This design was run with a modified .lib file in place of the original IHP SG13G2 PDK's. Gate delays, capacitances and power were changed (see the excerpt below), so these are not the results of the original IHP SG13G2. The PDK's .lef, .gds and wire RC files are unchanged.

### src/rtl/data_cache_pkg.sv
// Shared types, widths and address field helpers for the data cache.
package data_cache_pkg;

  localparam int ADDR_W     = 8;
  localparam int DATA_W     = 8;
  localparam int BLOCK_W    = 32;
  localparam int MEM_ADDR_W = 6;

  typedef enum logic [1:0] {
    IDLE      = 2'd0,
    WRITEBACK = 2'd1,
    FETCH     = 2'd2,
    UPDATE    = 2'd3
  } state_e;

  // Block address: the byte address with the in-block offset removed.
  function automatic logic [MEM_ADDR_W-1:0] blk_of(input logic [ADDR_W-1:0] a);
    return a[ADDR_W-1:ADDR_W-MEM_ADDR_W];
  endfunction

  function automatic logic [ADDR_W-MEM_ADDR_W-1:0] offset_of(input logic [ADDR_W-1:0] a);
    return a[ADDR_W-MEM_ADDR_W-1:0];
  endfunction

  // Index and tag are returned at full block-address width; the caller
  // narrows them to its own INDEX_W / tag width.
  function automatic logic [MEM_ADDR_W-1:0] index_of(input logic [ADDR_W-1:0] a, input int iw);
    return blk_of(a) & ((MEM_ADDR_W'(1) << iw) - MEM_ADDR_W'(1));
  endfunction

  function automatic logic [MEM_ADDR_W-1:0] tag_of(input logic [ADDR_W-1:0] a, input int iw);
    return blk_of(a) >> iw;
  endfunction

endpackage

### src/rtl/data_cache_ctrl.sv
// Miss-handling FSM: state register, memory strobes and CPU stall.
//
//   state     | meaning
//   ----------+------------------------------------------------------
//   IDLE      | serving hits; a miss raises busywait and leaves
//   WRITEBACK | dirty victim block being written to memory
//   FETCH     | requested block being read from memory
//   UPDATE    | fetched block written into the line, then back to IDLE
module data_cache_ctrl
  import data_cache_pkg::*;
(
  input  logic       clk,
  input  logic       reset_n,
  input  logic       req,
  input  logic       hit,
  input  logic       victim_dirty,
  input  logic       mem_busywait,
  output logic [1:0] state,
  output logic       busywait,
  output logic       mem_read,
  output logic       mem_write,
  output logic       miss_start
);

  state_e state_r;
  state_e next_state;

  assign state = state_r;

  // State register with synchronous active-low reset; reset aborts any transfer.
  always_ff @(posedge clk) begin
    if (!reset_n) state_r <= IDLE;
    else          state_r <= next_state;
  end

  // Next-state and output decode; memory strobes depend on state only.
  always_comb begin
    next_state = state_r;
    busywait   = 1'b0;
    mem_read   = 1'b0;
    mem_write  = 1'b0;
    miss_start = 1'b0;
    case (state_r)
      IDLE: begin
        // Gated with reset so a held request cannot stall the CPU during reset.
        if (req && !hit && reset_n) begin
          busywait   = 1'b1;
          miss_start = 1'b1;
          next_state = victim_dirty ? WRITEBACK : FETCH;
        end
      end
      WRITEBACK: begin
        busywait  = 1'b1;
        mem_write = 1'b1;
        if (!mem_busywait) next_state = FETCH;
      end
      FETCH: begin
        busywait = 1'b1;
        mem_read = 1'b1;
        if (!mem_busywait) next_state = UPDATE;
      end
      UPDATE: begin
        busywait   = 1'b1;
        next_state = IDLE;
      end
      default: next_state = IDLE;
    endcase
  end

endmodule

### src/rtl/data_cache.sv
// Direct-mapped, write-back, write-allocate data cache.
// Optional hit/miss statistics ports are built when DATA_CACHE_STATS_EN is defined.
module data_cache
  import data_cache_pkg::*;
#(
  parameter int INDEX_W  = 3,
  parameter int OFFSET_W = 2
) (
  input  logic                  CLK,
  input  logic                  RESET,
  input  logic                  READ,
  input  logic                  WRITE,
  input  logic [ADDR_W-1:0]     ADDRESS,
  input  logic [DATA_W-1:0]     WRITEDATA,
  output logic [DATA_W-1:0]     READDATA,
  output logic                  BUSYWAIT,
  output logic                  MEM_READ,
  output logic                  MEM_WRITE,
  output logic [MEM_ADDR_W-1:0] MEM_ADDRESS,
  output logic [BLOCK_W-1:0]    MEM_WRITEDATA,
  input  logic [BLOCK_W-1:0]    MEM_READDATA,
  input  logic                  MEM_BUSYWAIT
`ifdef DATA_CACHE_STATS_EN
  ,
  output logic [15:0]           HIT_COUNT,
  output logic [15:0]           MISS_COUNT
`endif
);

  localparam int TAG_W = MEM_ADDR_W - INDEX_W;
  localparam int LINES = 1 << INDEX_W;

  logic [BLOCK_W-1:0]    data_arr [LINES];
  logic [TAG_W-1:0]      tag_arr  [LINES];
  logic [LINES-1:0]      valid;
  logic [LINES-1:0]      dirty;

  logic [INDEX_W-1:0]    idx;
  logic [TAG_W-1:0]      tag;
  logic [OFFSET_W-1:0]   off;
  logic [MEM_ADDR_W-1:0] m_blk;
  logic [INDEX_W-1:0]    m_idx;
  logic [TAG_W-1:0]      m_tag;
  logic [BLOCK_W-1:0]    fetch_buf;
  logic [BLOCK_W-1:0]    cur_line;
  logic [1:0]            state;
  logic                  req, hit, in_idle, in_update, in_fetch, miss_start, wr_hit;

  assign idx = INDEX_W'(index_of(ADDRESS, INDEX_W));
  assign tag = TAG_W'(tag_of(ADDRESS, INDEX_W));
  assign off = OFFSET_W'(offset_of(ADDRESS));

  // The miss block address is captured when leaving IDLE so the refill
  // targets the right line even if the CPU misbehaves mid-miss.
  assign m_idx = m_blk[INDEX_W-1:0];
  assign m_tag = m_blk[MEM_ADDR_W-1:INDEX_W];

  assign req       = READ | WRITE;
  assign hit       = valid[idx] && (tag_arr[idx] == tag);
  assign in_idle   = (state_e'(state) == IDLE);
  assign in_fetch  = (state_e'(state) == FETCH);
  assign in_update = (state_e'(state) == UPDATE);
  assign wr_hit    = in_idle && WRITE && hit && RESET;
  assign cur_line  = data_arr[idx];

  data_cache_ctrl u_ctrl (
    .clk          (CLK),
    .reset_n      (RESET),
    .req          (req),
    .hit          (hit),
    .victim_dirty (valid[idx] & dirty[idx]),
    .mem_busywait (MEM_BUSYWAIT),
    .state        (state),
    .busywait     (BUSYWAIT),
    .mem_read     (MEM_READ),
    .mem_write    (MEM_WRITE),
    .miss_start   (miss_start)
  );

  // Load data only for a pure read that hits in IDLE; zero otherwise.
  assign READDATA = (in_idle && READ && !WRITE && hit) ? cur_line[{off, 3'b000} +: DATA_W] : '0;

  // Memory-side address/data follow the active strobe.
  always_comb begin
    MEM_ADDRESS   = '0;
    MEM_WRITEDATA = '0;
    if (MEM_WRITE) begin
      MEM_ADDRESS   = {tag_arr[m_idx], m_idx};
      MEM_WRITEDATA = data_arr[m_idx];
    end else if (MEM_READ) begin
      MEM_ADDRESS   = m_blk;
    end
  end

  // Miss address capture and fetched-block holding register.
  always_ff @(posedge CLK) begin
    if (!RESET) begin
      m_blk     <= '0;
      fetch_buf <= '0;
    end else begin
      if (miss_start)                fetch_buf <= fetch_buf;
      if (miss_start)                m_blk     <= ADDRESS[ADDR_W-1:OFFSET_W];
      if (in_fetch && !MEM_BUSYWAIT) fetch_buf <= MEM_READDATA;
    end
  end

  // Valid/dirty bookkeeping: refill makes a line clean, a write hit dirties it.
  always_ff @(posedge CLK) begin
    if (!RESET) begin
      valid <= '0;
      dirty <= '0;
    end else if (in_update) begin
      valid[m_idx] <= 1'b1;
      dirty[m_idx] <= 1'b0;
    end else if (wr_hit) begin
      dirty[idx] <= 1'b1;
    end
  end

  // Data and tag storage; no reset needed since valid qualifies them.
  always_ff @(posedge CLK) begin
    if (RESET) begin
      if (in_update) begin
        data_arr[m_idx] <= fetch_buf;
        tag_arr[m_idx]  <= m_tag;
      end else if (wr_hit) begin
        data_arr[idx][{off, 3'b000} +: DATA_W] <= WRITEDATA;
      end
    end
  end

`ifdef DATA_CACHE_STATS_EN
  logic after_refill;

  // Saturating counters; the hit that completes a refilled miss is not a hit.
  always_ff @(posedge CLK) begin
    if (!RESET) begin
      HIT_COUNT    <= '0;
      MISS_COUNT   <= '0;
      after_refill <= 1'b0;
    end else begin
      after_refill <= in_update;
      if (in_idle && req && hit && !after_refill && (HIT_COUNT != 16'hFFFF))
        HIT_COUNT <= HIT_COUNT + 16'd1;
      if (miss_start && (MISS_COUNT != 16'hFFFF))
        MISS_COUNT <= MISS_COUNT + 16'd1;
    end
  end
`else
  // Statistics counters are not built in this configuration.
`endif

endmodule

### config.mk
export PLATFORM = ihp-sg13g2
export DESIGN_NAME = data_cache
export DESIGN_NICKNAME = d
export VERILOG_FILES = /design/src/rtl/data_cache_pkg.sv /design/src/rtl/data_cache_ctrl.sv /design/src/rtl/data_cache.sv
export SDC_FILE = /design/constraint.sdc
export NUM_CORES = 1
export LEC_CHECK = 0
export ABC_CLOCK_PERIOD_IN_PS = 2500
export BUFFER_PORTS_ARGS = -buffer_cell sg13g2_buf_4
export CAP_MARGIN = 15
export CORE_ASPECT_RATIO = 1.5
export CORE_MARGIN = 24
export CORE_UTILIZATION = 56
export DETAILED_ROUTE_END_ITERATION = 7
export LIB_FILES = /design/modified/sg13g2_stdcell_typ_1p20V_25C.lib
export PLACE_DENSITY = 0.79
export SYNTH_ARGS = -nofsm -noshare
export SYNTH_HDL_FRONTEND = slang
export SYNTH_SLANG_ARGS = --single-unit
### constraint.sdc
create_clock -name CLK -period 2.5 [get_ports CLK]
set_input_delay 0.375 -clock CLK [delete_from_list [all_inputs] [get_ports CLK]]
set_output_delay 0.375 -clock CLK [all_outputs]
set_load 0.02 [all_outputs]
### ihp-sg13g2_excerpts/config.mk
# Excerpt of ihp-sg13g2/config.mk
# The design's config.mk overrides what is set with ?=.
export DONT_USE_CELLS += \
sg13g2_lgcp_1 \
sg13g2_sighold \
sg13g2_slgcp_1 \
sg13g2_dfrbp_2
export CORE_MARGIN ?= 17.5
export PLACE_DENSITY ?= 0.65
export MIN_ROUTING_LAYER    ?= Metal2
export MAX_ROUTING_LAYER    ?= Metal5
### ihp-sg13g2_excerpts/tech.lef
# Excerpt of ihp-sg13g2/lef/sg13g2_tech.lef
LAYER Metal1
  TYPE ROUTING ;
  DIRECTION HORIZONTAL ;
  PITCH 0.42 ;
  WIDTH 0.16 ;
END Metal1
LAYER Metal2
  TYPE ROUTING ;
  DIRECTION VERTICAL ;
  PITCH 0.48 ;
  WIDTH 0.20 ;
END Metal2
LAYER Metal3
  TYPE ROUTING ;
  DIRECTION HORIZONTAL ;
  PITCH 0.42 ;
  WIDTH 0.20 ;
END Metal3
LAYER Metal4
  TYPE ROUTING ;
  DIRECTION VERTICAL ;
  PITCH 0.48 ;
  WIDTH 0.20 ;
END Metal4
LAYER Metal5
  TYPE ROUTING ;
  DIRECTION HORIZONTAL ;
  PITCH 0.42 ;
  WIDTH 0.20 ;
END Metal5
# Excerpt of ihp-sg13g2/lef/sg13g2_stdcell.lef
SITE CoreSite
  CLASS CORE ;
  SIZE 0.48 BY 3.78 ;
END CoreSite
### ihp-sg13g2_excerpts/setRC.tcl
# Excerpt of ihp-sg13g2/setRC.tcl
# kohm/um and pF/um, for estimates until the routed wires are extracted.
set_layer_rc -layer Metal2 -resistance 2.53519E-03 -capacitance 1.69121E-04
set_layer_rc -layer Metal3 -resistance 1.54329E-03 -capacitance 1.82832E-04
set_layer_rc -layer Metal4 -resistance 6.31424E-04 -capacitance 1.66454E-04
set_layer_rc -layer Metal5 -resistance 6.84051E-04 -capacitance 8.57431E-05
set_wire_rc -signal -resistance 2.07259E-03 -capacitance 1.73072E-04
set_wire_rc -clock -resistance 2.48603E-03 -capacitance 1.44812E-04
### ihp-sg13g2_excerpts/modified/cells.lib
/* Modified .lib (not the original IHP SG13G2 values) */
/* An excerpt, not the whole library; the values are the modified ones that the flow read. It holds,
   for a selection of cell families, the type with the most instances after synthesis of run 1. It
   also covers part of the worst setup path after synthesis of run 1. Some of that path's arcs have
   their delay table, with only the index points near the path's slews and loads. Of an arc's
   conditions, only those that set its delay on the path are kept. Further tables are examples, with
   their first few index points only. Everything else is left out. */
/* /design/modified/sg13g2_stdcell_typ_1p20V_25C.lib (modified) */
library (sg13g2_stdcell_typ_1p20V_25C) {
  delay_model : table_lookup;
  capacitive_load_unit (1,pf);
  leakage_power_unit : "1pW";
  time_unit : "1ns";
  voltage_unit : "1V";
  input_threshold_pct_fall : 50;
  input_threshold_pct_rise : 50;
  nom_voltage : 1.2;
  output_threshold_pct_fall : 50;
  output_threshold_pct_rise : 50;
  slew_lower_threshold_pct_fall : 20;
  slew_lower_threshold_pct_rise : 20;
  slew_upper_threshold_pct_fall : 80;
  slew_upper_threshold_pct_rise : 80;
  power_lut_template (POWER_7x7ds1) {
    variable_1 : input_transition_time;
    variable_2 : total_output_net_capacitance;
  }
  lu_table_template (TIMING_DELAY_7x7ds1) {
    variable_1 : input_net_transition;
    variable_2 : total_output_net_capacitance;
  }
  power_lut_template (passive_POWER_7x1ds1) {
    variable_1 : input_transition_time;
  }
  cell (sg13g2_a21oi_1) {
    area : 9.072;
    pin (Y) {
      direction : "output";
      function : "!((A1*A2)+B1)";
      timing () {
        related_pin : "A1";
        timing_sense : negative_unate;
        timing_type : combinational;
        cell_fall (TIMING_DELAY_7x7ds1) {
          index_1 ("0.0186, 0.0966");
          index_2 ("0.001, 0.0234");
          values ( \
            "0.0394872, 0.134277", \
            "0.0686326, 0.176287" \
          );
        }
      }
    }
    pin (A1) {
      direction : "input";
      capacitance : 0.00295364;
    }
    pin (A2) {
      direction : "input";
      capacitance : 0.0029885;
    }
    pin (B1) {
      direction : "input";
      capacitance : 0.00282072;
    }
  }
  cell (sg13g2_a221oi_1) {
    area : 14.5152;
    cell_leakage_power : 137.335;
    pin (Y) {
      direction : "output";
      function : "!((A1*A2)+(B1*B2)+C1)";
      internal_power () {
        related_pin : "C1";
        rise_power (POWER_7x7ds1) {
          index_1 ("0.0186, 0.0966");
          index_2 ("0.001, 0.0234, 0.039");
          values ( \
            "0.00235232, 0.00254955, 0.00255021", \
            "0.00226188, 0.00239871, 0.00242054" \
          );
        }
      }
    }
    pin (A1) {
      direction : "input";
      capacitance : 0.00290722;
    }
    pin (A2) {
      direction : "input";
      capacitance : 0.00294242;
    }
    pin (B1) {
      direction : "input";
      capacitance : 0.00286604;
    }
    pin (B2) {
      direction : "input";
      capacitance : 0.00296018;
    }
    pin (C1) {
      direction : "input";
      capacitance : 0.00279878;
    }
  }
  cell (sg13g2_and2_1) {
    area : 9.072;
    cell_leakage_power : 119.721;
    pin (X) {
      direction : "output";
      function : "(A*B)";
    }
    pin (A) {
      direction : "input";
      capacitance : 0.00345788;
    }
    pin (B) {
      direction : "input";
      capacitance : 0.00344912;
    }
  }
  cell (sg13g2_and2_2) {
    area : 10.8864;
    pin (X) {
      direction : "output";
      function : "(A*B)";
      timing () {
        related_pin : "B";
        timing_sense : positive_unate;
        timing_type : combinational;
        cell_rise (TIMING_DELAY_7x7ds1) {
          index_1 ("0.0186, 0.0966, 0.174, 0.3294");
          index_2 ("0.001, 0.0468");
          values ( \
            "0.0794712, 0.151081", \
            "0.110387, 0.182646", \
            "0.133039, 0.206913", \
            "0.167097, 0.244366" \
          );
        }
      }
    }
    pin (A) {
      direction : "input";
      capacitance : 0.00345255;
    }
    pin (B) {
      direction : "input";
      capacitance : 0.00347238;
    }
  }
  cell (sg13g2_buf_1) {
    area : 7.2576;
    cell_leakage_power : 113.627;
    pin (X) {
      direction : "output";
      function : "A";
    }
    pin (A) {
      direction : "input";
      capacitance : 0.00303294;
    }
  }
  cell (sg13g2_buf_8) {
    area : 23.5872;
    pin (X) {
      direction : "output";
      function : "A";
      timing () {
        related_pin : "A";
        timing_sense : positive_unate;
        timing_type : combinational;
        cell_fall (TIMING_DELAY_7x7ds1) {
          index_1 ("0.0966, 0.174, 0.3294");
          index_2 ("0.001, 0.1872");
          values ( \
            "0.130257, 0.217036", \
            "0.162418, 0.25201", \
            "0.208876, 0.304823" \
          );
        }
      }
    }
    pin (A) {
      direction : "input";
      capacitance : 0.0114781;
    }
  }
  cell (sg13g2_dfrbpq_1) {
    area : 48.9888;
    cell_leakage_power : 367.572;
    pin (Q) {
      direction : "output";
      function : "IQ";
      timing () {
        related_pin : "CLK";
        timing_sense : non_unate;
        timing_type : rising_edge;
        cell_rise (TIMING_DELAY_7x7ds1) {
          index_1 ("0.0186, 0.0966, 0.174");
          index_2 ("0.001, 0.0234, 0.039");
          values ( \
            "0.186011, 0.263652, 0.315198", \
            "0.230721, 0.309045, 0.360729", \
            "0.261267, 0.339448, 0.391118" \
          );
        }
      }
    }
    pin (CLK) {
      direction : "input";
      capacitance : 0.00329592;
      internal_power () {
        rise_power (passive_POWER_7x1ds1) {
          index_1 ("0.0186, 0.0966, 0.174");
          values ( \
            "0.00662808, 0.0063963, 0.00641214" \
          );
        }
      }
    }
    pin (D) {
      direction : "input";
      capacitance : 0.00168935;
    }
    pin (RESET_B) {
      direction : "input";
      capacitance : 0.00605313;
    }
    ff (IQ,IQN) {
      clear : "RESET_B'";
      clocked_on : "CLK";
      next_state : "D";
    }
  }
  cell (sg13g2_inv_1) {
    area : 5.4432;
    cell_leakage_power : 57.9629;
    pin (Y) {
      direction : "output";
      function : "!(A)";
      timing () {
        related_pin : "A";
        timing_sense : negative_unate;
        timing_type : combinational;
        cell_rise (TIMING_DELAY_7x7ds1) {
          index_1 ("0.0186, 0.0966");
          index_2 ("0.001, 0.0234");
          values ( \
            "0.0170687, 0.0704644", \
            "0.0330617, 0.105725" \
          );
        }
      }
    }
    pin (A) {
      direction : "input";
      capacitance : 0.00289612;
    }
  }
  cell (sg13g2_mux2_1) {
    area : 18.144;
    pin (X) {
      direction : "output";
      function : "(!S*A0)+(S*A1)";
      timing () {
        related_pin : "S";
        timing_sense : negative_unate;
        timing_type : combinational;
        when : "(A0 * !A1)";
        cell_fall (TIMING_DELAY_7x7ds1) {
          index_1 ("0.0186, 0.0966");
          index_2 ("0.001, 0.0234");
          values ( \
            "0.185733, 0.274277", \
            "0.230469, 0.318916" \
          );
        }
      }
    }
    pin (A0) {
      direction : "input";
      capacitance : 0.00294738;
    }
    pin (A1) {
      direction : "input";
      capacitance : 0.00305769;
    }
    pin (S) {
      direction : "input";
      capacitance : 0.00535333;
    }
  }
  cell (sg13g2_mux4_1) {
    area : 38.1024;
    cell_leakage_power : 506.823;
    pin (X) {
      direction : "output";
      function : "(A0*(!S0*!S1))+(A1*(S0*!S1))+(A2*(!S0*S1))+(A3*(S0*S1))";
      internal_power () {
        related_pin : "S1";
        rise_power (POWER_7x7ds1) {
          index_1 ("0.0186, 0.0966");
          index_2 ("0.001, 0.0234, 0.039");
          values ( \
            "0.006321, 0.00657532, 0.00661416", \
            "0.00657039, 0.00687843, 0.00689866" \
          );
        }
      }
    }
    pin (A0) {
      direction : "input";
      capacitance : 0.00294934;
    }
    pin (A1) {
      direction : "input";
      capacitance : 0.00292532;
    }
    pin (A2) {
      direction : "input";
      capacitance : 0.00294791;
    }
    pin (A3) {
      direction : "input";
      capacitance : 0.00301338;
    }
    pin (S0) {
      direction : "input";
      capacitance : 0.00874371;
    }
    pin (S1) {
      direction : "input";
      capacitance : 0.00531913;
    }
  }
  cell (sg13g2_nand2_1) {
    area : 7.2576;
    cell_leakage_power : 55.247;
    pin (Y) {
      direction : "output";
      function : "!(A*B)";
    }
    pin (A) {
      direction : "input";
      capacitance : 0.00386715;
    }
    pin (B) {
      direction : "input";
      capacitance : 0.00399068;
    }
  }
  cell (sg13g2_nand4_1) {
    area : 10.8864;
    pin (Y) {
      direction : "output";
      function : "!(A*B*C*D)";
      timing () {
        related_pin : "C";
        timing_sense : negative_unate;
        timing_type : combinational;
        cell_fall (TIMING_DELAY_7x7ds1) {
          index_1 ("0.0186, 0.0966");
          index_2 ("0.001, 0.0234");
          values ( \
            "0.0570166, 0.185122", \
            "0.0754848, 0.206713" \
          );
        }
      }
    }
    pin (A) {
      direction : "input";
      capacitance : 0.00384718;
    }
    pin (B) {
      direction : "input";
      capacitance : 0.00403386;
    }
    pin (C) {
      direction : "input";
      capacitance : 0.00405895;
    }
    pin (D) {
      direction : "input";
      capacitance : 0.00401912;
    }
  }
  cell (sg13g2_nor2_1) {
    area : 7.2576;
    cell_leakage_power : 86.2404;
    pin (Y) {
      direction : "output";
      function : "!(A+B)";
      timing () {
        related_pin : "A";
        timing_sense : negative_unate;
        timing_type : combinational;
        cell_rise (TIMING_DELAY_7x7ds1) {
          index_1 ("0.0186, 0.0966, 0.174");
          index_2 ("0.001, 0.0234, 0.039");
          values ( \
            "0.0339778, 0.140063, 0.212784", \
            "0.0531446, 0.165272, 0.238238", \
            "0.0635591, 0.187269, 0.261165" \
          );
        }
      }
    }
    pin (A) {
      direction : "input";
      capacitance : 0.00297987;
    }
    pin (B) {
      direction : "input";
      capacitance : 0.00286068;
    }
  }
  cell (sg13g2_o21ai_1) {
    area : 9.072;
    cell_leakage_power : 132.972;
    pin (Y) {
      direction : "output";
      function : "!((A1+A2)*B1)";
      timing () {
        related_pin : "A1";
        timing_sense : negative_unate;
        timing_type : combinational;
        cell_rise (TIMING_DELAY_7x7ds1) {
          index_1 ("0.0186, 0.0966");
          index_2 ("0.001, 0.0234");
          values ( \
            "0.0882308, 0.295188", \
            "0.12586, 0.337962" \
          );
        }
      }
    }
    pin (A1) {
      direction : "input";
      capacitance : 0.00384357;
    }
    pin (A2) {
      direction : "input";
      capacitance : 0.00380828;
    }
    pin (B1) {
      direction : "input";
      capacitance : 0.00365898;
    }
  }
  cell (sg13g2_or2_1) {
    area : 9.072;
    cell_leakage_power : 72.3838;
    pin (X) {
      direction : "output";
      function : "(A+B)";
      timing () {
        related_pin : "A";
        timing_sense : positive_unate;
        timing_type : combinational;
        cell_rise (TIMING_DELAY_7x7ds1) {
          index_1 ("0.0186, 0.0966, 0.174");
          index_2 ("0.001, 0.0234");
          values ( \
            "0.062567, 0.135799", \
            "0.103819, 0.177631", \
            "0.130422, 0.205199" \
          );
        }
      }
    }
    pin (A) {
      direction : "input";
      capacitance : 0.00313531;
    }
    pin (B) {
      direction : "input";
      capacitance : 0.00291734;
    }
  }
  cell (sg13g2_tiehi) {
    area : 7.2576;
    cell_leakage_power : 44.7109;
    pin (L_HI) {
      direction : "output";
      function : "1";
    }
  }
  cell (sg13g2_xnor2_1) {
    area : 14.5152;
    cell_leakage_power : 259.04;
    pin (Y) {
      direction : "output";
      function : "!(A^B)";
      timing () {
        related_pin : "B";
        timing_sense : non_unate;
        timing_type : combinational;
        cell_rise (TIMING_DELAY_7x7ds1) {
          index_1 ("0.0186, 0.0966");
          index_2 ("0.001, 0.0234");
          values ( \
            "0.061282, 0.234273", \
            "0.0980708, 0.28109" \
          );
        }
      }
    }
    pin (A) {
      direction : "input";
      capacitance : 0.00730833;
    }
    pin (B) {
      direction : "input";
      capacitance : 0.0066148;
    }
  }
}
The following results are with the modified .lib, not the original.
Word-level counts from Yosys, hierarchy flattened
Memories as Yosys holds them, arrays and structs flattened. A register that Yosys moved wholly into a read port is not among the register bits.
Index checks and enable logic that the tools add are counted.
{"block": "classes", "n_addsub": 1, "multipliers": 0, "n_div": 0, "magnitude_cmp": 4, "n_eq_ne": 7, "shifts": 3, "mux": 38, "bitwise_logic": 6, "reduce_logical": 20}
{"op": "two-way mux 32 bit", "count": 4}
{"op": "OR reduction 32 bit", "count": 1}
{"op": "variable shift 8 x 7 -> 32 bit (first input constant)", "count": 1}
{"op": "variable part select 32 x 6 -> 8 bit", "count": 1}
{"op": "variable part select 8 x 7 -> 32 bit", "count": 1}
{"op": "two-way mux 8 bit", "count": 3}
{"op": "OR 8 bit", "count": 2}
{"op": "two-way mux 3 bit", "count": 5}
{"op": "two-way mux 1 bit", "count": 14}
{"op": "logical AND 1 bit", "count": 12}
{"op": "two-way mux 6 bit", "count": 2}
{"op": "bitwise AND 8 bit", "count": 1}
{"op": "less-than comparator 3 x 4 -> 1 bit (second input constant)", "count": 2}
{"op": "two-way mux 2 bit", "count": 4}
{"op": "inverter 8 bit", "count": 1}
{"op": "one-hot mux 2 bit (4 select lines)", "count": 1}
{"op": "negation 5 -> 7 bit", "count": 1}
{"op": "binary-select mux 1 bit (select 3 bit)", "count": 2}
{"op": "demux 1 bit (select 3 bit)", "count": 2}
{"op": "greater-or-equal comparator 3 x 1 -> 1 bit (second input constant)", "count": 2}
{"op": "== test 2 bit (second input constant)", "count": 2}
{"op": "inequality test 2 bit (second input constant)", "count": 2}
{"op": "== test 3 bit", "count": 1}
{"op": "logical NOT 1 bit", "count": 3}
{"op": "9 further kinds", "count": 9}
{"block": "word_totals", "regBits": 56, "latchBits": 0, "ramBits": 280, "rom_bits": 0, "inputBits": 53, "output_inout_bits": 49, "word_cells": 86, "mem_count": 2}
{"name": "data_arr", "words": 8, "word_bits": 32, "rd": 2, "rd_clocked_by_memory_dff": 1, "wr": 1, "line_no": "data_cache.sv:33", "source": "logic [BLOCK_W-1:0] data_arr [LINES];"}
{"name": "tag_arr", "words": 8, "word_bits": 3, "rd": 2, "rd_clocked_by_memory_dff": 1, "wr": 1, "line_no": "data_cache.sv:34", "source": "logic [TAG_W-1:0] tag_arr [LINES];"}

Logic depth before layout (Yosys ltp)
Gate-level depths: netlist of run 1.
{"block": "logic_depth", "word_depth": 11, "ltp_mapped": 15, "mapped_depth_nobuf": 8}

Cells and area by module
Synthesis of run 1 repeated with hierarchy kept, for this count alone.
{"block": "unflattened", "hier_cells": 2386, "hier_area_um2": 38888.5}
{"mod": "data_cache", "instances": 1, "cells_each": 2367, "area_per_inst_um2": 38639.9, "seq_area_each_um2": 16509.2}
{"mod": "data_cache_ctrl", "instances": 1, "cells_each": 19, "area_per_inst_um2": 248.6, "seq_area_each_um2": 98.0}

Worst setup path after synthesis of run 1
No wires, ideal clock.
{"block": "synth_path", "path_kind": "input to register", "start": "input port ADDRESS[4]", "end": "memory data_arr[3][31]", "setup_ns": 0.167, "arrival_ns": 2.339, "required_ns": 2.333, "slack_ns": -0.006, "path_stages": 13, "path_buffers": 5, "cell_sequence": "buf_16 -> buf_16 -> mux2_1 -> mux4_1 -> xnor2_1 -> and2_2 -> nand4_1 -> buf_8 -> o21ai_1 -> buf_8 -> buf_16 -> a21oi_1 -> a221oi_1"}
{"block": "synth_between", "elab_chain_cells": 11, "word_cells_on_any_way": 15, "cone_classes": "1 x eq/ne; 9 x mux; 4 x reduce/logical; 1 x memory"}
{"item": "start, declared", "line_no": "data_cache.sv:13", "source": "input logic [ADDR_W-1:0] ADDRESS,"}
{"item": "memory read (8 x 3 bit) / binary-select mux 1 bit (select 3 bit) (equally long branches)"}
{"item": "== test 3 bit / two-way mux 1 bit (equally long branches)", "line_no": "data_cache.sv:59", "source": "assign hit = valid[idx] && (tag_arr[idx] == tag);"}
{"item": "logical AND 1 bit", "line_no": "data_cache.sv:59"}
{"item": "logical AND 1 bit (2 in a row)", "line_no": "data_cache.sv:63", "source": "assign wr_hit = in_idle && WRITE && hit && RESET;"}
{"item": "two-way mux 1 bit", "line_no": "data_cache.sv:126", "source": "end else if (wr_hit) begin"}
{"item": "two-way mux 1 bit", "line_no": "data_cache.sv:123", "source": "if (in_update) begin"}
{"item": "two-way mux 1 bit", "line_no": "data_cache.sv:122", "source": "if (RESET) begin"}
{"item": "two-way mux 32 bit (not written as such)", "line_no": "data_cache.sv:127", "source": "data_arr[idx][{off, 3'b000} +: DATA_W] <= WRITEDATA;"}
{"item": "OR reduction 32 bit (no line)"}
{"item": "two-way mux 32 bit (no line) / two-way mux 3 bit (equally long branches)"}
{"item": "end, declared", "line_no": "data_cache.sv:33"}
Parallel ways exist; a longest one is shown, timed or not. The select of a mux whose other input is x is not followed.

Worst setup path after layout of run 1
{"block": "layout_path", "start": "input port ADDRESS[3]", "end": "output port READDATA[0]"}
{"block": "layout_between", "elab_chain_cells": 5, "word_cells_on_any_way": 9, "cone_classes": "1 x eq/ne; 1 x shift; 3 x mux; 2 x reduce/logical; 2 x memory"}
{"item": "parallel branches: the longest is 4 deep, another holds memory read (8 x 32 bit)"}
{"item": "two-way mux 8 bit *", "line_no": "data_cache.sv:81", "source": "assign READDATA = (in_idle && READ && !WRITE && hit) ? cur_line[{off, 3'b000} +: DATA_W] : '0;"}
{"item": "end, declared", "line_no": "data_cache.sv:15", "source": "output logic [DATA_W-1:0] READDATA,"}
Every way passes the cells marked *. The select of a mux whose other input is x is not followed.

Use of the excerpt's cells after synthesis of run 1
{"lib_cell": "dfrbpq_1", "count": 339, "area_um2": 16607.2}
{"lib_cell": "a221oi_1", "count": 278, "area_um2": 4035.2}
{"lib_cell": "nor2_1", "count": 278, "area_um2": 2017.6}
{"lib_cell": "inv_1", "count": 231, "area_um2": 1257.4}
{"lib_cell": "buf_1", "count": 199, "area_um2": 1444.3}
{"lib_cell": "nand2_1", "count": 188, "area_um2": 1364.4}
{"lib_cell": "a21oi_1", "count": 135, "area_um2": 1224.7}
{"lib_cell": "mux4_1", "count": 89, "area_um2": 3391.1}
{"lib_cell": "o21ai_1", "count": 70, "area_um2": 635.0}
{"lib_cell": "mux2_1", "count": 57, "area_um2": 1034.2}
{"lib_cell": "and2_1", "count": 27, "area_um2": 244.9}
{"lib_cell": "nand4_1", "count": 10, "area_um2": 108.9}
{"lib_cell": "buf_8", "count": 6, "area_um2": 141.5}
{"lib_cell": "or2_1", "count": 5, "area_um2": 45.4}
{"lib_cell": "xnor2_1", "count": 3, "area_um2": 43.5}
{"lib_cell": "and2_2", "count": 1, "area_um2": 10.9}
{"lib_cell": "tiehi", "count": 1, "area_um2": 7.3}
{"lib_cell": "other types (16)", "count": 309, "area_um2": 3311.4}
{"lib_cell": "all cells", "count": 2226, "area_um2": 36925.0}

Worst setup path after synthesis of run 1, arc by arc
No wires, ideal clock.
{"block": "synth_path_start", "path_kind": "input to register", "input_arrival_ns": 0.3750}
{"lib_cell": "buf_16", "arc": "A->X", "edge_in_out": "rise->rise", "input_slew_ns": 0.0000, "fanout": 6, "load_pF": 0.0502, "cell_delay_ns": 0.0737, "t_out_ns": 0.4487}
{"lib_cell": "buf_16", "arc": "A->X", "edge_in_out": "rise->rise", "input_slew_ns": 0.0333, "fanout": 10, "load_pF": 0.0540, "cell_delay_ns": 0.0956, "t_out_ns": 0.5444}
{"lib_cell": "mux2_1", "arc": "S->X", "edge_in_out": "rise->fall", "input_slew_ns": 0.0363, "fanout": 1, "load_pF": 0.0029, "cell_delay_ns": 0.2033, "t_out_ns": 0.7477}
{"lib_cell": "mux4_1", "arc": "A1->X", "edge_in_out": "fall->fall", "input_slew_ns": 0.0475, "fanout": 1, "load_pF": 0.0066, "cell_delay_ns": 0.2586, "t_out_ns": 1.0063}
{"lib_cell": "xnor2_1", "arc": "B->Y", "edge_in_out": "fall->rise", "input_slew_ns": 0.0663, "fanout": 3, "load_pF": 0.0112, "cell_delay_ns": 0.1654, "t_out_ns": 1.1717}
{"lib_cell": "and2_2", "arc": "B->X", "edge_in_out": "rise->rise", "input_slew_ns": 0.1642, "fanout": 3, "load_pF": 0.0118, "cell_delay_ns": 0.1476, "t_out_ns": 1.3192}
{"lib_cell": "nand4_1", "arc": "C->Y", "edge_in_out": "rise->fall", "input_slew_ns": 0.0438, "fanout": 3, "load_pF": 0.0203, "cell_delay_ns": 0.1744, "t_out_ns": 1.4936}
{"lib_cell": "buf_8", "arc": "A->X", "edge_in_out": "fall->fall", "input_slew_ns": 0.1935, "fanout": 10, "load_pF": 0.0472, "cell_delay_ns": 0.1907, "t_out_ns": 1.6843}
{"lib_cell": "o21ai_1", "arc": "A1->Y", "edge_in_out": "fall->rise", "input_slew_ns": 0.0515, "fanout": 1, "load_pF": 0.0117, "cell_delay_ns": 0.2037, "t_out_ns": 1.8880}
{"lib_cell": "buf_8", "arc": "A->X", "edge_in_out": "rise->rise", "input_slew_ns": 0.2029, "fanout": 8, "load_pF": 0.0769, "cell_delay_ns": 0.2031, "t_out_ns": 2.0910}
{"lib_cell": "buf_16", "arc": "A->X", "edge_in_out": "rise->rise", "input_slew_ns": 0.0748, "fanout": 10, "load_pF": 0.0428, "cell_delay_ns": 0.1189, "t_out_ns": 2.2100}
{"lib_cell": "a21oi_1", "arc": "A1->Y", "edge_in_out": "rise->fall", "input_slew_ns": 0.0352, "fanout": 1, "load_pF": 0.0027, "cell_delay_ns": 0.0532, "t_out_ns": 2.2632}
{"lib_cell": "a221oi_1", "arc": "C1->Y", "edge_in_out": "fall->rise", "input_slew_ns": 0.0449, "fanout": 1, "load_pF": 0.0017, "cell_delay_ns": 0.0755, "t_out_ns": 2.3387}
{"block": "synth_path_end", "arrival_ns": 2.3387, "required_ns": 2.3326, "slack_ns": -0.0061}

The following results are with the modified .lib, not the original.
==> reports/qor.csv, run 1 <==
metric,value,unit
clkTransAtPathRegs,0.03,ns
dr_wl_metal4,15470,um
grt_max_degree,9,
fmax,383.9,MHz
drc_errors,0,
clock_skew,0.01365,ns
drv_cap,0,
num_rows,82,
htreeDepth,3,
drv_fanout,0,
ys_seq_area_frac,0.4498,
ys_warn_count,1,
die_h,362.5,um
crit_path_top_delay_cell,mux4_1,
start_kind,input pin,
post-route-util,0.7068,
routedWlPerCell,37.66,um
switchingPower,3257,uW
critical-path-max-stage-delay,0.33,ns
ctsRootBufferMaster,buf_16,
port_buffers,101,
multi_input_area,16990,um^2
cts.sinks,339,
end_kind,primary output,
status,"complete, but fails checks",
finalSetupTns,-0.6904,ns
synth.top_cell.area_share,0.4498,
cp_max_fo,8,
p_comb_frac,0.160,
num_antenna_cells,0,
clkLatencyLatePin,0.43,ns
synth_ff_type,dfrbpq_1,
holdBufCountCts,0,
antenna_found_initial,0,
yosys-top-cells-count,"339 x dfrbpq_1, 278 x a221oi_1, 278 x nor2_1",
syn_inst,2226,
grt_pass1_wl,155900,um
tapcell.inserted,0,
fp.coreArea,64870,um^2
min_from,MEM_READDATA[0],
hpwl,82660,um
relSlewSlack,0.8174,
final.period_utilization,1.042,
crit_type,in -> out,
p_leak,1.283,uW
fin_area,45850,um^2
hold_viol,0,
yosys.area.top_type,dfrbpq_1,
hold_ws,0.1289,ns
via_per_inst,7.249,
min_period,2.605,ns
syn-mean-instance-area,16.59,um^2
firstDrtPassIters,5,
die-width,257.7,um
reg2regPathDepth,10,
dieArea,93410,um^2
drive_gt1_frac,0.1417,
r2r-start,tag_arr[7][2],
synth-seq-cells,339,
dp.cells,2776,
ios,102,
drt_iter0_markers,2431,
p_per_area,229.7,nW/um^2
intPower,7272,uW
gp_congestion,0.5554,
postLayoutSetupSlackWorst,-0.1047,ns
hold_path_depth,3,
worstPathCellList,buf_4 > buf_2 > nor2_2 > and2_1 > buf_4 > buf_2 > a22oi_1 > and4_1 > mux4_1 > nor2_2 > buf_8,
stdcell_count,2852,
ctsLongestPathBuffers,3,
grt_pass1_vias,19120,
cp.arrival,2.23,ns
grt_remaining_overflow,0,
tightestPinTransition,0.4578,ns
drt-metal2-wl,48580,um
fillCellCount,2826,
worstReg2RegEnd,data_arr[6][30],
initial_utilization,0.5693,
violations,negative setup slack,
ys_types,33,
setup_violations,17,
via_count,20670,
rsz0062_at_grt,true,
routed_wl,107400,um
hold_end,fetch_buf[0],
fin_nets,2901,
required,2.12,ns
seq_power_share,0.451,
cts_buffers,52,
grt.total_usage,0.1487,
netlist_area,36930,um^2
antenna_left,0,
synth_area_leaders,"dfrbpq_1 45%, a221oi_1 11%, mux4_1 9.2%, nor2_1 5.5%, buf_1 3.9%",
power.share.clock,0.389,
maxSlewViolCount,0,
reg2reg_slack,-0.07,ns
hold_path.class,in -> reg,
peakVddDrop,0.005412,V
area_growth,24.15,%
synth.most_common_cell,dfrbpq_1,
regArea,16630,um^2
p_sw_frac,0.3093,
cts_tree,done,
wl_metal3,42740,um
placed_area,42520,um^2
[how the worst max path moves through the flow]
stage	to	slack, ns	from
after floorplan	data_arr[5][15]	0.001	ADDRESS[4]
after global routing	READDATA[3]	-0.19	tag_arr[7][0]
after detailed placement	data_arr[4][21]	-0.57	ADDRESS[4]
after CTS	READDATA[2]	-0.09	tag_arr[0][2]
final	READDATA[0]	-0.10	ADDRESS[3]
after global placement	data_arr[4][23]	-0.49	ADDRESS[4]
[layout by cell type, fill, tap and decap left out, types with 3 or more instances in the layout]
cell type,synthesis,layout
nor2_1,278,272
a21oi_2,5,14
inv_1,231,231
buf_1,199,216
buf_8,6,83
nand3_1,11,11
and2_1,27,26
a21oi_1,135,126
mux2_1,57,49
buf_16,4,58
nor2b_2,0,9
nor2_2,0,6
dfrbpq_1,339,325
tiehi,1,339
or2_1,5,4
a21o_1,5,4
nand2_2,10,20
o21ai_1,70,70
a22oi_1,92,92
nand2b_1,72,72
mux4_1,89,89
nand2_1,188,178
nor2b_1,29,20
dfrbpq_2,0,14
nand4_1,10,10
mux2_2,0,8
xnor2_1,3,3
nor3_1,25,23
buf_2,28,58
and4_1,7,5
buf_4,15,124
a221oi_1,278,278
[area by class of cell]
type,count,area share
clock inverter,1,0.0003958
timing repair buffer,482,0.1286
sequential,339,0.3628
multi-input combinational,1402,0.3705
clock buffer,57,0.05640
inverter,232,0.02758
tie,339,0.05366
[repair_timing]
action	CTS	global route
setup endpoints to repair	133	246
pin swaps	24	70
setup buffers	11	10
gates resized for setup	72	46
[routing by layer]
layer / GRT usage / up-vias / part of all wire
Metal5: 0.001268 / - / 0.0058
Metal4: 0.03296 / 53 / 0.14
Metal3: 0.2104 / 1711 / 0.40
Metal2: 0.3686 / 9643 / 0.45
Metal1: - / 9267 / -
[power by group through the flow]
stage	combinational [uW]	clock (uW)	sequential, uW
2_1_floorplan	1130	0	4650
3_3_place_gp	1530	0	4750
3_5_place_dp	1580	0	4780
4_1_cts	1620	4070	4740
5_1_grt	1800	4260	4770
6_report	1680	4100	4750
[stage by stage]
stage	power, uW	setup slack [ns]
2_1_floorplan	5782	0.001202
3_3_place_gp	6287	-0.4881
3_5_place_dp	6360	-0.5743
4_1_cts	10430	-0.09304
5_1_grt	10840	-0.1894
6_report	10530	-0.1047
[logic make-up (layout without fill, tap and decap cells)]
group | count (synthesis) | count (layout) | share of synthesized area
compound gates | 585 | 585 | 0.1904
mux | 146 | 146 | 0.1198
simple gates | 668 | 668 | 0.1438
buf+inv | 484 | 772 | 0.09488
flops | 339 | 339 | 0.4498
xor+xnor | 3 | 3 | 0.001179
other cells | 1 | 339 | 0.0001965
[sequential cells by signal, summed over array words and instances (netlist names), named ones only]
register	count
m_blk	6
fetch_buf	32
dirty	8
data_arr	256
valid	8
u_ctrl.state	2
tag_arr	24
[worst max-delay path, delay by kind of cell]
family / cells / cell delay, ns
muxes: 1 / 0.33
buffers and inverters: 5 / 0.83
AOI/OAI and AO/OA: 1 / 0.07
and+or+nand+nor: 4 / 0.60
Power figures use the tool's default switching activity.
==> run 2, diff against run 1 <==
--- a/config.mk
+++ b/config.mk
@@ -10,10 +10,10 @@
 export CAP_MARGIN = 15
 export CORE_ASPECT_RATIO = 1.5
 export CORE_MARGIN = 24
-export CORE_UTILIZATION = 56
+export CORE_UTILIZATION = 30
 export DETAILED_ROUTE_END_ITERATION = 7
 export LIB_FILES = /design/modified/sg13g2_stdcell_typ_1p20V_25C.lib
-export PLACE_DENSITY = 0.79
+export SLEW_MARGIN = 10
 export SYNTH_ARGS = -nofsm -noshare
 export SYNTH_HDL_FRONTEND = slang
 export SYNTH_SLANG_ARGS = --single-unit
The following results are with the modified .lib, not the original.
==> run 2 against run 1 <==
  * The flow still finishes with violations (negative setup slack)
  * Clock-buffer cell count is the same
  * Worst hold slack got worse by 0.015 ns
  * Via count decreased by 3.9%
  * Wire length up 6.8%
  * Maximum frequency is 0.26% higher
  * Non-clock buffer count increased by 2
  * Largest power group unchanged
  * Sequential share of layout area down 0.20 points
  * Register-to-register slack gained 0.06 ns
  * Sequential power is essentially flat
  * Largest cell class unchanged
  * Die area up 71%
  * Highest routed layer unchanged
  * Core utilization fell by 33 points
==> reports/qor.csv, run 2 (synthesized netlist as in run 1, its figures left out) <==
metric,value,unit,change
violations,negative setup slack,,
final.period_utilization,1.039,,-0.002680
relSlewSlack,0.8255,,+0.008032
cts_buffers,52,,unchanged
p_comb_frac,0.159,,about the same
grt_remaining_overflow,0,,unchanged
p_leak,3.977,uW,+210%
dieArea,159800,um^2,+71%
antenna_left,0,,unchanged
switchingPower,3305,uW,+1.5%
holdBufCountCts,0,,unchanged
peakVddDrop,0.008995,V,+66%
min_period,2.598,ns,-0.006699 ns
firstDrtPassIters,5,,unchanged
dr_wl_metal4,13070,um,-15%
cts.sinks,339,,unchanged
drv_cap,0,,unchanged
grt_max_degree,9,,unchanged
rsz0062_at_grt,true,,
critical-path-max-stage-delay,0.37,ns,+0.04 ns
drv_fanout,0,,unchanged
hold_ws,0.1137,ns,-0.01527 ns
postLayoutSetupSlackWorst,-0.09804,ns,+0.006699 ns
via_per_inst,6.963,,-4.0%
seq_power_share,0.448,,-0.003
status,"complete, but fails checks",,
cp.arrival,2.22,ns,about the same
p_sw_frac,0.3121,,+0.002837
cts_tree,done,,
routed_wl,114700,um,+6.8%
largest_reg_flops,256,,unchanged
drt-metal2-wl,55120,um,+13%
setup_violations,9,,-8
drc_errors,0,,unchanged
wl_metal3,46320,um,+8.4%
tapcell.inserted,0,,unchanged
layout_common_cells,"339 x tiehi, 323 x dfrbpq_1, 278 x a221oi_1",,
die-width,334.5,um,+30%
routedWlPerCell,40.18,um,+6.7%
fmax,384.9,MHz,+0.26%
die_h,477.7,um,+32%
ctsLongestPathBuffers,3,,unchanged
area_growth,24.87,%,
p_per_area,229.6,nW/um^2,about the same
worstPathCellList,buf_4 > buf_8 > nor2b_1 > buf_2 > nor2b_2 > buf_2 > a221oi_1 > mux4_1 > nor2_2 > buf_8,,
port_buffers,101,,unchanged
fin_nets,2903,,+0.069%
ios,102,,unchanged
reg_top3,"data_arr: 256 flops, fetch_buf: 32 flops, tag_arr: 24 flops",,
crit_path_top_delay_cell,mux4_1,,
finalPower,10590,uW,+0.54%
end_kind,primary output,,
hpwl,89500,um,+8.3%
top_layer,Metal5,,
power.share.clock,0.392,,+0.003
clkTransAtPathRegs,0.04,ns,about the same
hold_viol,0,,unchanged
crit_type,in -> out,,
tightestPinTransition,0.4376,ns,-0.02014 ns
clock_skew,0.01440,ns,+0.0007456 ns
drive_gt1_frac,0.1458,,+0.004105
required,2.12,ns,about the same
start_kind,input pin,,
drt_iter0_markers,1862,,-23%
htreeDepth,3,,unchanged
antenna_found_initial,1,,+1
gp_congestion,0.5541,,-0.23%
cp_max_fo,7,,-1
initial_utilization,0.3022,,-0.2671
intPower,7279,uW,about the same
grt_pass1_vias,19190,,+0.35%
via_count,19870,,-3.9%
num_rows,113,,+38%
mostFrequentLayoutCell,tiehi,,
ctsRootBufferMaster,buf_16,,
grt_pass1_wl,161600,um,+3.7%
fp.coreArea,122200,um^2,+88%
grt.total_usage,0.09172,,-0.05699
clkLatencyLatePin,0.44,ns,about the same
top_register,data_arr,,
hold_path.class,in -> reg,,
num_antenna_cells,0,,unchanged
maxSlewViolCount,0,,unchanged
run 2: changes by cell type in the layout (fill, tap and decap cells not counted), sizes merged:
cell	previous run	this run
buf	539	541
run 2: power by group through the flow:
stage / combinational (uW) / clock [uW] / sequential, uW
finish: 1690 / 4150 / 4740
global route: 1820 / 4350 / 4770
CTS: 1630 / 4140 / 4740
detailed placement: 1610 / 0 / 4780
global placement: 1600 / 0 / 4770
floorplan: 1130 / 0 / 4650
run 2: worst paths after layout:
check                       start         endpoint  slack, ns  cells after the start
hold reg to reg          valid[7]         valid[7]       0.33                      2
setup / recovery       ADDRESS[2]      READDATA[1]       -0.1                     10
setup reg to reg    tag_arr[2][1]  data_arr[7][26]      -0.01                     11
hold / removal    MEM_READDATA[3]     fetch_buf[3]       0.11                      3
run 2: cell type report:
class	count	area (um^2)
repair buffers	484	6173
clock inverters	1	18.14
clock buffers	57	2586
multi-input cells	1402	16980
flip-flops and latches	339	16640
fillers	7669	76080
tie cells	339	2460
inverters	232	1265
run 2: metal layers:
metal	up-vias	track usage
Metal1	9251	-
Metal2	9365	0.2298
Metal3	1222	0.1319
Metal4	33	0.01622
Metal5	-	0.0001497
run 2: per-stage QoR:
stage	setup slack (ns)	cell area [um^2]	TNS, ns	util	std cells
floorplan	0.001202	39380	0	-	2564
global placement	-0.4293	42760	-83.28	0.3499	2782
detailed placement	-0.4864	42760	-87.15	0.3499	2782
CTS	-0.09846	45670	-0.7956	0.3737	2848
global route	-0.2309	46110	-6.568	0.3774	2854
finish	-0.09804	46110	-0.3597	0.3774	2854
run 2: timing repair:
action | CTS | global route
pin swaps | 10 | 77
setup buffers | 8 | 9
endpoints found under the setup margin | 35 | 173
resized for setup | 51 | 63
run 2: worst max-delay path: cells and delay by family:
family | cells | cell delay, ns
buffers and inverters | 5 | 0.86
AND/OR/NAND/NOR | 3 | 0.43
multiplexers | 1 | 0.37
AO/OA/AOI/OAI | 1 | 0.18
==> run 3, diff against run 2 <==
--- a/config.mk
+++ b/config.mk
@@ -5,12 +5,13 @@
 export SDC_FILE = /design/constraint.sdc
 export NUM_CORES = 1
 export LEC_CHECK = 0
-export ABC_CLOCK_PERIOD_IN_PS = 2500
+export ABC_CLOCK_PERIOD_IN_PS = 3100
 export BUFFER_PORTS_ARGS = -buffer_cell sg13g2_buf_4
 export CAP_MARGIN = 15
-export CORE_ASPECT_RATIO = 1.5
+export CORE_ASPECT_RATIO = 0.6
 export CORE_MARGIN = 24
 export CORE_UTILIZATION = 30
+export CTS_BUF_LIST = sg13g2_buf_16
 export DETAILED_ROUTE_END_ITERATION = 7
 export LIB_FILES = /design/modified/sg13g2_stdcell_typ_1p20V_25C.lib
 export SLEW_MARGIN = 10
==> constraint.sdc (replaced) <==
create_clock -name CLK -period 3.1 [get_ports CLK]
set_input_delay 0.465 -clock CLK [delete_from_list [all_inputs] [get_ports CLK]]
set_output_delay 0.465 -clock CLK [all_outputs]
set_load 0.02 [all_outputs]
The following results are with the modified .lib, not the original.
==> run 3 against run 2 <==
  * The run now ends clean
  * Critical path depth did not move
  * Setup slack better by 0.15 ns
  * Cell area decreased by 4.6%
  * Core utilization is 1.5 points lower
  * Power decreased by 19%
  * Critical endpoint is now READDATA[4]
==> reports/qor.csv, run 3 (synthesized netlist as in run 1, its figures left out) <==
metric,value,unit,change
end_kind,primary output,,
hold_viol,0,,unchanged
hpwl,93410,um,+4.4%
via_per_inst,6.885,,-1.1%
fmax,328.2,MHz,
gp_congestion,0.5344,,-3.6%
tapcell.inserted,0,,unchanged
start_kind,input pin,,
grt_remaining_overflow,0,,unchanged
worstPathCellList,buf_4 > buf_8 > buf_2 > buf_1 > nor2b_1 > a221oi_1 > o21ai_1 > mux4_1 > nor2b_1 > buf_4,,
routed_wl,119800,um,+4.5%
layout_common_cells,"339 x dfrbpq_1, 339 x tiehi, 278 x a221oi_1, 278 x nor2_1, 231 x inv_1",,
cts.sinks,339,,unchanged
required,2.63,ns,+0.51 ns
die_h,319.8,um,-33%
peakVddDrop,0.008534,V,-5.1%
largest_reg_flops,256,,unchanged
ios,102,,unchanged
htreeDepth,3,,unchanged
hold_path.class,in -> reg,,
cts_tree,done,,
drt_iter0_markers,1619,,-13%
drv_fanout,0,,unchanged
rsz0062_at_grt,false,,
port_buffers,101,,unchanged
pre_cts_slack,0.05442,ns,+0.5408 ns
crit_type,in -> out,,
p_per_area,194.4,nW/um^2,-15%
top_register,data_arr,,
grt_pass1_vias,19380,,+0.98%
worstReg2RegEnd,data_arr[4][11],,
via_count,19030,,-4.2%
clkLatencyLatePin,0.45,ns,about the same
reg2regPathDepth,10,,-1
finalSetupTns,0,ns,+0.3597 ns
tightestPinTransition,0.5842,ns,+0.1466 ns
fin_nets,2813,,-3.1%
cts_setup_buffers,0,,-8
die-width,500.9,um,+50%
num_antenna_cells,0,,unchanged
drive_gt1_frac,0.09696,,-0.04880
min_from,MEM_READDATA[17],,
cp_max_fo,8,,+1
setup_violations,0,,-9
min_period,3.047,ns,
reg_top3,"data_arr: 256 flops, fetch_buf: 32 flops, tag_arr: 24 flops",,
grt_pass1_wl,167600,um,+3.7%
maxSlewViolCount,0,,unchanged
antenna_found_initial,0,,-1
status,finished clean,,
critical-path-max-stage-delay,0.35,ns,-0.02 ns
cts_buffers,52,,unchanged
drc_errors,0,,unchanged
clock_skew,0.01594,ns,+0.001542 ns
ctsLongestPathBuffers,3,,unchanged
hold_end,fetch_buf[17],,
relSlewSlack,0.7670,,-0.05845
fp.coreArea,121500,um^2,-0.59%
grt.total_usage,0.09484,,+0.003123
grt_max_degree,9,,unchanged
dieArea,160200,um^2,+0.26%
clkTransAtPathRegs,0.04,ns,about the same
p_leak,3.986,uW,+0.23%
drv_cap,0,,unchanged
firstDrtPassIters,6,,+1
final.period_utilization,0.9828,,
num_rows,71,,-37%
r2r-start,tag_arr[0][1],,
post_cts_resized,0,,-100%
crit_path_top_delay_cell,nor2b_1,,
ctsRootBufferMaster,buf_16,,
antenna_left,0,,unchanged
area_growth,19.12,%,
postLayoutSetupSlackWorst,0.05334,ns,+0.1514 ns
initial_utilization,0.3040,,+0.001783
routedWlPerCell,43.35,um,+7.9%
reg2reg_slack,0.48,ns,+0.49 ns
hold_path_depth,3,,unchanged
cp.arrival,2.58,ns,+0.36 ns
holdBufCountCts,0,,unchanged
run 3: cell types whose count changed in the layout (fill, tap and decap cells not counted), moves of 7 or more:
cell	before	now
dfrbpq_1	323	339
mux2_2	7	0
nor2b_2	8	0
nor2b_1	21	29
buf_2	69	44
dfrbpq_2	16	0
a21oi_1	120	135
mux2_1	50	57
buf_8	92	25
buf_4	116	123
a21oi_2	20	5
run 3: final cells by class:
| type | instances | area [um^2] |
|---|---|---|
| repair buffers | 394 | 4240 |
| inverters | 232 | 1265 |
| flip-flops and latches | 339 | 16610 |
| clock inverters | 1 | 18.14 |
| fillers | 7725 | 77490 |
| clock buffers | 57 | 2586 |
| tie cells | 339 | 2460 |
| multi-input cells | 1402 | 16810 |
run 3: where the power goes:
| group | internal (uW) | switching, uW |
|---|---|---|
| Combinational | 525 | 791 |
| Clock | 1680 | 1720 |
| Sequential | 3620 | 217 |
run 3: worst max-delay path: cells and delay by family:
family,cells,cell delay [ns]
mux,1,0.34
simple gates,2,0.46
buf+inv,5,0.85
compound gates,2,0.46
run 3: worst max-delay path by stage:
stage / startpoint / endpoint / slack, ns / cells past startpoint
5_1_grt: ADDRESS[4] / READDATA[4] / 0.001 / 10
4_1_cts: ADDRESS[3] / READDATA[4] / 0.06 / 9
6_report: ADDRESS[4] / READDATA[4] / 0.05 / 10
3_3_place_gp: ADDRESS[3] / READDATA[4] / 0.04 / 9
2_1_floorplan: ADDRESS[4] / data_arr[3][31] / 0.50 / 13
3_5_place_dp: ADDRESS[4] / data_arr[2][13] / 0.05 / 12
run 3: metrics by stage:
| stage | area, um^2 | hold WS (ns) | std cells | utilization | total power (uW) |
|---|---|---|---|---|---|
| CTS | 43970 | 0.1307 | 2764 | 0.3619 | 8492 |
| finish | 43990 | 0.2046 | 2764 | 0.3621 | 8552 |
| global placement | 41360 | 0.3176 | 2706 | 0.3405 | 5111 |
| floorplan | 39380 | 0.2950 | 2564 | - | 4663 |
| detailed placement | 41360 | 0.3221 | 2706 | 0.3405 | 5132 |
| global route | 43990 | 0.1267 | 2764 | 0.3621 | 8813 |
run 3: per-layer routing:
| layer | up-vias | wire length (um) | global-route usage |
|---|---|---|---|
| Metal3 | 837 | 62440 | 0.1847 |
| Metal2 | 9004 | 48500 | 0.1811 |
| Metal4 | 139 | 5474 | 0.002959 |
| Metal1 | 9049 | - | - |
| Metal5 | - | 3420 | 0.008375 |
